<file path="src/rtl/alu_pkg.sv">
// Shared opcode encodings and default data width for the ALU issue path.
package alu_pkg;

    localparam int unsigned DEFAULT_WIDTH = 16;

    localparam logic [3:0] OPCODE_LE  = 4'b0011;
    localparam logic [3:0] OPCODE_XOR = 4'b0100;

    function automatic logic is_legal_op(input logic [3:0] op);
        return (op == OPCODE_LE) || (op == OPCODE_XOR);
    endfunction

endpackage

</file>
<file path="src/rtl/alu_req_fifo.sv">
// Request storage for the ALU issue queue: circular buffer with wrapping pointers.
module alu_req_fifo #(
    parameter int unsigned DEPTH = 4,
    parameter int unsigned EW    = 36
) (
    input  logic                       clk,
    input  logic                       rst_n,
    input  logic                       i_push,
    input  logic                       i_pop,
    input  logic [EW-1:0]              i_wdata,
    output logic [EW-1:0]              o_rdata,
    output logic [$clog2(DEPTH):0]     o_count
);

    localparam int unsigned PW = $clog2(DEPTH);
    localparam int unsigned CW = $clog2(DEPTH) + 1;

    logic [EW-1:0] r_mem [DEPTH];
    logic [PW-1:0] r_wr_ptr;
    logic [PW-1:0] r_rd_ptr;
    logic [CW-1:0] r_count;

    // Storage is deliberately left out of reset; only the pointers define validity.
    always_ff @(posedge clk) begin
        if (i_push) begin
            r_mem[r_wr_ptr] <= i_wdata;
        end
    end

    always_ff @(posedge clk or negedge rst_n) begin
        if (!rst_n) begin
            r_wr_ptr <= '0;
            r_rd_ptr <= '0;
            r_count  <= '0;
        end else begin
            if (i_push) begin
                r_wr_ptr <= r_wr_ptr + PW'(1);
            end
            if (i_pop) begin
                r_rd_ptr <= r_rd_ptr + PW'(1);
            end
            case ({i_push, i_pop})
                2'b10:   r_count <= r_count + CW'(1);
                2'b01:   r_count <= r_count - CW'(1);
                default: r_count <= r_count;
            endcase
        end
    end

    assign o_rdata = r_mem[r_rd_ptr];
    assign o_count = r_count;

endmodule

</file>
<file path="src/rtl/alu_issue_queue.sv">
// Buffers ALU requests, presents the head to an external LE/XOR ALU and
// registers its result behind a valid/ready output stage.
module alu_issue_queue
    import alu_pkg::*;
#(
    parameter int unsigned DEPTH = 4,
    parameter int unsigned WIDTH = DEFAULT_WIDTH
) (
    input  logic                       clk,
    input  logic                       rst_n,
    input  logic                       in_valid,
    output logic                       in_ready,
    input  logic [WIDTH-1:0]           in_a,
    input  logic [WIDTH-1:0]           in_b,
    input  logic [3:0]                 in_opcode,
    output logic [WIDTH-1:0]           alu_a,
    output logic [WIDTH-1:0]           alu_b,
    output logic [3:0]                 alu_opcode,
    input  logic [WIDTH-1:0]           alu_result,
    output logic                       out_valid,
    input  logic                       out_ready,
    output logic [WIDTH-1:0]           out_result,
    output logic                       out_illegal,
    output logic [$clog2(DEPTH):0]     count
);

    localparam int unsigned EW = 2 * WIDTH + 4;
    localparam int unsigned CW = $clog2(DEPTH) + 1;

    logic [EW-1:0] w_wdata;
    logic [EW-1:0] w_head;
    logic [CW-1:0] w_count;
    logic          w_empty;
    logic          w_push;
    logic          w_pop;

    logic             r_out_valid;
    logic [WIDTH-1:0] r_out_result;
    logic             r_out_illegal;

    // Entry layout: {opcode, a, b}
    assign w_wdata = {in_opcode, in_a, in_b};

    alu_req_fifo #(
        .DEPTH (DEPTH),
        .EW    (EW)
    ) u_fifo (
        .clk     (clk),
        .rst_n   (rst_n),
        .i_push  (w_push),
        .i_pop   (w_pop),
        .i_wdata (w_wdata),
        .o_rdata (w_head),
        .o_count (w_count)
    );

    assign w_empty  = (w_count == '0);
    assign in_ready = (w_count != CW'(DEPTH));
    assign w_push   = in_valid && in_ready;
    assign w_pop    = !w_empty && (!r_out_valid || out_ready);

    always_comb begin
        alu_opcode = '0;
        alu_a      = '0;
        alu_b      = '0;
        if (!w_empty) begin
            alu_opcode = w_head[EW-1 -: 4];
            alu_a      = w_head[2*WIDTH-1 -: WIDTH];
            alu_b      = w_head[WIDTH-1:0];
        end
    end

    always_ff @(posedge clk or negedge rst_n) begin
        if (!rst_n) begin
            r_out_valid   <= 1'b0;
            r_out_result  <= '0;
            r_out_illegal <= 1'b0;
        end else if (w_pop) begin
            r_out_valid <= 1'b1;
            if (is_legal_op(alu_opcode)) begin
                r_out_result  <= alu_result;
                r_out_illegal <= 1'b0;
            end else begin
                r_out_result  <= '0;
                r_out_illegal <= 1'b1;
            end
        end else if (out_ready) begin
            r_out_valid <= 1'b0;
        end
    end

    assign out_valid   = r_out_valid;
    assign out_result  = r_out_result;
    assign out_illegal = r_out_illegal;
    assign count       = w_count;

endmodule
</file>
<file path="config.mk">
export PLATFORM = asap7
export DESIGN_NAME = alu_issue_queue
export DESIGN_NICKNAME = d
export VERILOG_FILES = /design/src/rtl/alu_pkg.sv /design/src/rtl/alu_req_fifo.sv /design/src/rtl/alu_issue_queue.sv
export SDC_FILE = /design/constraint.sdc
export NUM_CORES = 1
export LEC_CHECK = 0
export BUFFER_PORTS_ARGS = -buffer_cell BUFx3_ASAP7_75t_R
export CORE_MARGIN = 0.5
export CORE_UTILIZATION = 35
export CORNER = TC
export DETAILED_ROUTE_END_ITERATION = 8
export GPL_TIMING_DRIVEN = 0
export SLEW_MARGIN = 20
export SYNTH_ARGS = -nofsm -noshare
export SYNTH_HDL_FRONTEND = slang
export SYNTH_HIERARCHICAL = 1
export SYNTH_MINIMUM_KEEP_SIZE = 0
export SYNTH_SLANG_ARGS = --single-unit
</file>
<file path="constraint.sdc">
# times in ps, capacitances in fF
create_clock -name clk -period 900 [get_ports clk]
set_input_delay 270 -clock clk [delete_from_list [all_inputs] [get_ports clk]]
set_output_delay 270 -clock clk [all_outputs]
set_load 10 [all_outputs]
</file>
==> impl_metrics.tcl, run 1 <==
set metrics [dict create \
    status "finished, final reports clean" \
    initial_utilization_pct 35.3 \
    powerDensity_mw_per_mm2 12000 \
    clockPowerShare_pct 11.2 \
    tns_ps 0 \
    worst_pin_slew_ps 80.6 \
    final_hold_viol_count 0 \
    m3_wirelength_um 1230 \
    synth_ff_type "DFFHQNx1" \
    hpwl_um 1780 \
    syn_area_per_cell_um2 0.131 \
    grt_usage_pct 8.38 \
    die_area_um2 379 \
    cts_buffer_depth 2 \
    fin_cells 1211 \
    ctsHoldBuffers 0 \
    core_um2 338 \
    cp-end-kind "output pin" \
    netlist_instances 908 \
    postCtsSetupRepairBufs 0 \
    criticalPathCategory "reg -> out" \
    yosys_warnings 33 \
    pwr-share-comb_pct 59.1 \
    path_clk_slew_ps 18 \
    ant_nets 0 \
    internal_power_mw 0.971 \
    row_count 68 \
    worstHoldStart "out_illegal$_DFFE_PN0P_" \
    place_inst 1180 \
    wl_m2_um 1140 \
    antenna_cells 0 \
    p_leak_nw 122 \
    async_flop_share_pct 14.8 \
    htree_levels 4 \
    wl_per_cell_um 2.13 \
    worst_ir_drop_vdd_uv 2500 \
    switching_power_mw 0.710 \
    rsz0062_at_grt "false" \
    path_cells "INVx1, BUFx2, OA211x2, AO21x1, AND2x2, BUFx3" \
    holdPathEnd "out_illegal$_DFFE_PN0P_" \
    syn_area_um2 119 \
    max_freq_ghz 1.61 \
    cap_viol_max_count 0 \
    cp.arrival_ps 352 \
    ff2ff_path_depth 9 \
    drive_gt1_share_pct 41.3 \
    pin_count 114 \
    wl_m4_um 147 \
    slew_violations 0 \
    place_congestion 0.546 \
    drc 0 \
    min_path_cells 1 \
    finClkSkew_ps 5.99 \
    max_stage_delay_ps 61 \
    fillers 1752 \
    layout_common_cells "183 x NOR2x1, 144 x DFFHQNx1, 135 x AO21x2" \
    holdCritPathClass "reg -> reg" \
    required_ps 630 \
    tritoncts "built" \
    cts.sinks 169 \
    finalCritPeriodShare_pct 69.2 \
    r2r_end "out_result[9]$_DFFE_PN0P_" \
    final_util_pct 41.4 \
    drt_iter0_markers 130 \
    layout_commonest_cell "NOR2x1" \
    r2r_start "u_fifo/r_rd_ptr[0]$_DFFE_PN0P_" \
    cts_buffers 17 \
    crit_path_top_delay_cell "DFFASRHQNx1" \
    syn_to_final_growth_pct 17.2 \
    final-setup-viol-count 0 \
    swShare_pct 42.2 \
    grt_pass1_wl_um 3960 \
    r2r_slack_ps 535 \
    power_frac_seq_pct 29.7 \
    slew_headroom_pct 74.8 \
    grt_max_degree 26 \
    die_h_um 19.5 \
    cts-resized-gates 0 \
    synth-seq-cells 169 \
    routed_wl_um 2580 \
    dr_total_vias 8020 \
    die_w_um 19.5 \
    io_buffers 113 \
    holdWs_ps 56.7 \
    crit_fanout 10 \
    layout_min_cycle_time_ps 622 \
    viasPerCell 6.62 \
    first_global_vias 7436 \
    synth_cell_types 27 \
    final_nets 1119 \
    setup.worst_path.start_class "flip-flop" \
    worstSkewPairLatency_ps 86 \
    cts-root-buf "BUFx4" \
    firstDrtPassIters 3 \
    overflow 0 \
    seq_area_frac_synth_pct 43.1 \
]
==> area by class of cell <==
cell class | count | area (um^2) | share of cell area (%)
plain buffers | 67 | 9.33 | 6.67
clock buffers | 18 | 3.57 | 2.55
clock inverters | 13 | 2.14 | 1.53
inverters | 103 | 4.52 | 3.23
multi-input cells | 567 | 53.9 | 38.6
flip-flops and latches | 169 | 51.5 | 36.8
well taps | 136 | 3.97 | 2.83
tie cells | 25 | 1.09 | 0.781
repair buffers | 113 | 9.89 | 7.06
==> Yosys cell counts (2+ instances only) <==
master	number	area, um^2
AND2x2	38	3.32
AND3x1	19	1.66
AND3x2	4	0.408
AO21x1	84	7.35
AO21x2	135	13.8
AO32x1	8	0.933
AO32x2	8	1.05
BUFx12f	20	5.25
BUFx2	22	1.60
BUFx3	20	1.75
BUFx6f	5	0.729
DFFASRHQNx1	25	9.48
DFFHQNx1	144	42.0
INVx1	102	4.46
NAND2x1	36	3.15
NOR2x1	183	16.0
OA211x2	36	4.20
OA21x2	2	0.204
OR3x1	2	0.175
TIEHIx1	2	0.0875
XNOR2x2	7	1.12
==> kinds of logic after synthesis <==
group	count (synthesis)	share of synthesized area, %
xor+xnor	7	0.941
compound gates	274	23.2
buf+inv	170	11.6
simple gates	286	21.1
other cells	2	0.0733
flops	169	43.1
==> critical path, delay by kind of cell (launching register included) <==
family	cells	cell delay [ps]
flip-flops	1	61
AND/OR/NAND/NOR	1	24
AO/OA/AOI/OAI	2	74
buffers and inverters	3	102
==> metrics by stage <==
stage | power [mW] | setup slack [ps] | area, um^2
6_report | 1.68 | 278 | 140
5_1_grt | 1.74 | 264 | 140
4_1_cts | 1.69 | 278 | 140
3_5_place_dp | 1.51 | 371 | 134
3_3_place_gp | 1.50 | 371 | 134
2_1_floorplan | 1.33 | 371 | 120
==> per-layer routing <==
layer  share of wire [%]  up-vias  track usage (%)
M1                     -     3219                -
M2                    44     4343             20.8
M3                    47      366             16.2
M4                   5.7       92             1.80
M5                   2.7        0             2.14
M6                     0        0                0
M7                     0        -                0
==> power groups by stage <==
stage / registers [mW] / logic (mW) / clock network [mW]
after floorplan: 0.502 / 0.830 / 0
after global placement: 0.508 / 0.996 / 0
after detailed placement: 0.508 / 0.998 / 0
after CTS: 0.500 / 1.00 / 0.190
after global routing: 0.506 / 1.03 / 0.196
final: 0.500 / 0.994 / 0.188
==> registers in the layout (all words and copies together) (netlist names) <==
signal           flops
out_illegal          1
out_result          16
u_fifo/r_wr_ptr      2
u_fifo/r_rd_ptr      2
u_fifo/o_count       3
out_valid            1
u_fifo/r_mem       144
==> how the worst max path moves through the flow <==
| stage | startpoint | endpoint | slack, ps | cells past startpoint |
|---|---|---|---|---|
| finish | u_fifo/r_rd_ptr[1]$_DFFE_PN0P_ | alu_opcode[0] | 278 | 6 |
| global route | u_fifo/o_count[0]$_DFFE_PN0P_ | alu_b[1] | 264 | 6 |
| CTS | u_fifo/r_rd_ptr[1]$_DFFE_PN0P_ | alu_opcode[0] | 278 | 6 |
| detailed placement | u_fifo/o_count[0]$_DFFE_PN0P_ | alu_a[15] | 371 | 6 |
| global placement | u_fifo/r_rd_ptr[1]$_DFFE_PN0P_ | alu_opcode[0] | 371 | 6 |
| floorplan | u_fifo/o_count[0]$_DFFE_PN0P_ | alu_a[0] | 371 | 5 |
(Power assumes the default switching activity.)
==> run 2: changes to the inputs <==
Settings changed: ABC_AREA set to 1.
Clock period 900 ps to 629 ps, I/O delays scaled along.
==> run 2 against run 1 <==
Register-to-register slack worse by 300 ps. Sequential share of layout area fell by 0.95 points. Clock skew down 0.61 ps. Area after synthesis grew 2.6%. Non-clock buffer count shrank 6. Largest cell class unchanged.
==> impl_metrics.tcl, run 2 <==
set metrics [dict create \
    cts_buffer_depth 2 \
    min_path_cells 1 \
    cts.sinks 169 \
    synth_top_area_share_pct 34.3 \
    largest_reg_flops 144 \
    slew_headroom_pct 72.4 \
    slew_violations 0 \
    rsz0062_at_grt "false" \
    ctsHoldBuffers 0 \
    criticalPathCategory "reg -> out" \
    powerDensity_mw_per_mm2 16600 \
    syn_area_um2 122 \
    ff2ff_path_depth 11 \
    worstSkewPairLatency_ps 85 \
    critical_path.top_delay_family "buffers and inverters" \
    status "finished, final reports clean" \
    synth-seq-cells 169 \
    drive_gt1_share_pct 43.4 \
    final-setup-viol-count 0 \
    postCtsSetupRepairBufs 0 \
    dr_total_vias 7987 \
    tns_ps 0 \
    yosys-top-cells-count "144 x DFFHQNx1, 144 x OA21x2, 121 x NOR2x1" \
    antenna_cells 0 \
    pre_cts_slack_ps 134 \
    grt_usage_pct 8.16 \
    final_hold_viol_count 0 \
    cts-root-buf "BUFx4" \
    setup.worst_path.start_class "flip-flop" \
    netlist_instances 904 \
    yosys_warnings 33 \
    drc 0 \
    max_freq_ghz 1.73 \
    fin_ws_ps 50.1 \
    core_um2 347 \
    first_global_vias 7463 \
    layout_min_cycle_time_ps 579 \
    crit_path_top_delay_cell "DFFASRHQNx1" \
    fillers 1759 \
    required_ps 440 \
    cap_viol_max_count 0 \
    finalCritPeriodShare_pct 92.0 \
    htree_levels 4 \
    firstDrtPassIters 3 \
    ff_latch_area_um2 51.5 \
    initial_utilization_pct 35.3 \
    place_congestion 0.534 \
    tritoncts "built" \
    power_mw 2.39 \
    wl_per_cell_um 2.10 \
    final_nets 1115 \
    synth_cell_types 25 \
    syn_to_final_growth_pct 17.3 \
    path_clk_slew_ps 17 \
    largest_register "u_fifo/r_mem" \
    cts-resized-gates 0 \
    grt_max_degree 26 \
    die_h_um 19.7 \
    p_leak_nw 123 \
    cp.arrival_ps 390 \
    die_w_um 19.7 \
    viasPerCell 6.60 \
    syn_area_per_cell_um2 0.135 \
    overflow 0 \
    path_depth 7 \
    cts_buffers 17 \
    die_area_um2 388 \
    multi_input_area_um2 63.0 \
    synth_ff_type "DFFHQNx1" \
    holdCritPathClass "reg -> reg" \
    drt_iter0_markers 91 \
    async_flop_share_pct 14.8 \
    pin_count 114 \
    ant_nets 0 \
    seq_area_frac_synth_pct 42.0 \
    routed_wl_um 2540 \
    cp-end-kind "output pin" \
    synth_area_leaders "DFFHQNx1 34%, OA21x2 12%, OAI21x1 8.7%, NOR2x1 8.6%, NAND2x1 8.2%" \
    worst_pin_slew_ps 88.5 \
    layout_common_cells "144 x OA21x2, 144 x DFFHQNx1, 122 x BUFx3" \
    holdWs_ps 50.5 \
    row_count 69 \
    path_cells "INVx1, NOR2x2, AND2x2, INVx1, BUFx2, AND2x2, BUFx3" \
    grt_pass1_wl_um 3930 \
    hpwl_um 1810 \
    synth_top_area_cell "DFFHQNx1" \
    worst_ir_drop_vdd_uv 3280 \
    finClkSkew_ps 5.39 \
    crit_fanout 10 \
    io_buffers 113 \
    max_stage_delay_ps 71 \
    cp_num_buf_inv 4 \
]
==> run 2: cell count changes after synthesis, moves of 11 or more <==
cell     change
OA211x2     -36
BUFx12f     -19
OA21x2     +142
NOR2x1      -62
INVx1       -66
OAI21x1     +91
AND2x2      +33
NOR2x2      +36
AND3x1      -17
BUFx6f      +12
BUFx3       -11
AO21x1      -47
NAND2x1     +79
AO21x2     -135
==> run 2: kinds of logic (layout without fill, tap and decap cells) <==
kind of cell,count (synthesis),count (layout),share of synthesized area (%)
simple gates,349,349,26.8
compound gates,279,279,24.0
flops,169,169,42.0
buf+inv,100,245,6.46
xor+xnor,5,5,0.655
other cells,2,25,0.0714
==> run 2: layer usage <==
layer / share of wire (%) / global-route usage [%] / routed length (um)
M2: 44 / 19.8 / 1130
M3: 47 / 16.0 / 1200
M4: 5.4 / 1.93 / 137
M5: 2.7 / 2.07 / 69
M6: 0 / 0 / 0
M7: 0 / 0 / 0
==> run 2: final timing paths <==
kind	from	end	slack [ps]
min in group asynchronous	rst_n	u_fifo/r_rd_ptr[1]$_DFFE_PN0P_	108
setup / recovery	u_fifo/o_count[0]$_DFFE_PN0P_	alu_a[14]	50
setup reg to reg	u_fifo/r_rd_ptr[0]$_DFFE_PN0P_	out_result[10]$_DFFE_PN0P_	235
hold reg to reg	u_fifo/r_mem[3][1]$_DFFE_PP_	u_fifo/r_mem[3][1]$_DFFE_PP_	50
hold / removal	u_fifo/r_mem[3][1]$_DFFE_PP_	u_fifo/r_mem[3][1]$_DFFE_PP_	50
max in group asynchronous	rst_n	out_result[15]$_DFFE_PN0P_	487
==> run 2: worst register-to-register path, delay by kind of cell, from the launching register on <==
family / cells / stage delay [ps]
DFF: 1 / 62
and+or+nand+nor: 1 / 13
buffers and inverters: 4 / 150
AOI/OAI and AO/OA: 6 / 148
==> run 2: metrics by stage <==
step	cell area (um^2)	cells	utilization [%]
finish	144	1210	41.4
CTS	144	1210	41.4
global route	144	1210	41.4
floorplan	123	927	-
detailed placement	137	1178	39.6
global placement	137	1178	39.6
==> run 2: layout make-up <==
type	count	share of cell area (%)
well taps	138	2.80
inverters	39	1.24
tie cells	25	0.761
clock inverters	8	0.700
repair buffers	113	6.88
multi-input cells	633	43.9
flip-flops and latches	169	35.8
plain buffers	61	4.27
clock buffers	24	3.64
==> run 2: where the power goes <==
group | switching [mW] | leakage, nW | internal, mW
sequential | 0.0965 | 37.0 | 0.584
clock | 0.130 | 8.86 | 0.181
combinational | 0.807 | 77.1 | 0.588
total | 1.03 | 123 | 1.35
==> run 3: changes to the inputs <==
Settings changed: RECOVER_POWER set to 25.
==> run 3 against run 2 <==
Combinational power is essentially flat. Critical endpoint unchanged. Sequential share of layout area is 0.23 points higher. Count of clock-buffer cells in the layout stayed put. Critical path depth unchanged. Setup slack got worse by 6.5 ps. Die area is the same.
==> impl_metrics.tcl, run 3 (same netlist as run 2, synthesis figures left out) <==
set metrics [dict create \
    status "finished, final reports clean" \
    holdCritPathClass "reg -> reg" \
    criticalPathCategory "reg -> out" \
    largest_reg_flops 144 \
    die_w_um 19.7 \
    cts-resized-gates 0 \
    layout_min_cycle_time_ps 585 \
    initial_utilization_pct 35.3 \
    grt_usage_pct 8.16 \
    syn_to_final_growth_pct 16.5 \
    die_h_um 19.7 \
    drive_gt1_share_pct 43.2 \
    pin_count 114 \
    postCtsSetupRepairBufs 0 \
    cts_buffer_depth 2 \
    slew_violations 0 \
    ctsHoldBuffers 0 \
    worstHoldStart "u_fifo/r_mem[3][1]$_DFFE_PP_" \
    row_count 69 \
    holdPathEnd "u_fifo/r_mem[3][1]$_DFFE_PP_" \
    final-setup-viol-count 0 \
    r2r_start "u_fifo/o_count[0]$_DFFE_PN0P_" \
    slew_headroom_pct 61.8 \
    final_hold_viol_count 0 \
    cts_buffers 17 \
    rsz0062_at_grt "false" \
    dr_total_vias 7970 \
    overflow 0 \
    required_ps 440 \
    worst_ir_drop_vdd_uv 3270 \
    finalCritPeriodShare_pct 93.1 \
    first_global_vias 7463 \
    antenna_cells 0 \
    firstDrtPassIters 4 \
    cp.arrival_ps 397 \
    power_mw 2.37 \
    ant_nets 0 \
    hpwl_um 1810 \
    finClkSkew_ps 5.35 \
    r2r_end "u_fifo/o_count[0]$_DFFE_PN0P_" \
    wl_per_cell_um 2.10 \
    path_clk_slew_ps 17 \
    tns_ps 0 \
    crit_fanout 10 \
    largest_register "u_fifo/r_mem" \
    wl_m4_um 140 \
    worst_pin_slew_ps 122 \
    grt_max_degree 26 \
    htree_levels 4 \
    cts.sinks 169 \
    grt_pass1_wl_um 3930 \
    setup.worst_path.start_class "flip-flop" \
    layout_common_cells "144 x OA21x2, 144 x DFFHQNx1, 123 x NOR2x1" \
    min_path_cells 1 \
    tritoncts "built" \
    max_freq_ghz 1.71 \
    cap_viol_max_count 0 \
    powerDensity_mw_per_mm2 16600 \
    m3_wirelength_um 1200 \
    place_congestion 0.534 \
    viasPerCell 6.59 \
    r2r_slack_ps 216 \
    core_um2 347 \
    ff2ff_path_depth 10 \
    wl_m2_um 1120 \
    final_nets 1115 \
    io_buffers 113 \
    drc 0 \
    p_leak_nw 121 \
    worstSkewPairLatency_ps 85 \
    drt_iter0_markers 104 \
    die_area_um2 388 \
    cts-root-buf "BUFx4" \
    routed_wl_um 2540 \
    cp-end-kind "output pin" \
]
## run 3: cell types whose count changed in the layout (fill, tap and decap cells not counted)
cell,before,now
BUFx12f,1,0
BUFx2,31,44
BUFx3,122,119
BUFx4f,6,3
BUFx6f,17,11
NOR2x1,121,123
NOR2x2,36,34
## run 3: area by class of cell
class,count,area [um^2]
clock buffers,24,5.23
inverters,39,1.78
repair buffers,113,9.87
multi-input cells,633,62.9
tie cells,25,1.09
well taps,138,4.02
flip-flops and latches,169,51.5
plain buffers,61,5.35
clock inverters,8,1.01
fillers,1774,204
## run 3: report_power, final
group	total, mW	switching, mW	internal [mW]
sequential	0.680	0.0962	0.584
clock	0.311	0.130	0.181
combinational	1.38	0.804	0.579
total	2.37	1.03	1.34
## run 3: routing by layer
metal  part of all wire, %  vias up  track usage [%]
M1                       -     3192                -
M2                      44     4398             19.8
M3                      47      297             16.0
M4                     5.5       81             1.93
M5                     2.7        2             2.07
M6                       0        0                0
M7                       0        -                0
## run 3: how the worst max path moves through the flow
| stage | start | endpoint | slack, ps | cells after the start |
|---|---|---|---|---|
| CTS | u_fifo/o_count[1]$_DFFE_PN0P_ | alu_a[12] | 40 | 7 |
| global route | u_fifo/o_count[0]$_DFFE_PN0P_ | alu_a[12] | 21 | 7 |
| detailed placement | u_fifo/o_count[1]$_DFFE_PN0P_ | alu_a[12] | 134 | 7 |
| global placement | u_fifo/o_count[0]$_DFFE_PN0P_ | alu_a[12] | 137 | 7 |
| finish | u_fifo/o_count[0]$_DFFE_PN0P_ | alu_a[14] | 44 | 7 |
| floorplan | u_fifo/o_count[0]$_DFFE_PN0P_ | alu_a[0] | 140 | 6 |
## run 3: worst max-delay path: stages (launching register included)
cell,delay (ps)
DFFASRHQNx1,71
INVx1,30
NOR2x1,35
AND2x2,35
INVx1,32
BUFx2,45
AND2x2,30
BUFx3,31
## run 3: metrics by stage
step	instances	utilization [%]	setup WS [ps]	instance area, um^2	hold slack [ps]
after floorplan	927	-	140	123	49.5
after global routing	1210	41.1	21.0	143	51.9
after detailed placement	1178	39.6	134	137	51.0
after CTS	1210	41.4	40.3	144	50.9
final	1210	41.1	43.6	143	50.5
after global placement	1178	39.6	137	137	50.5
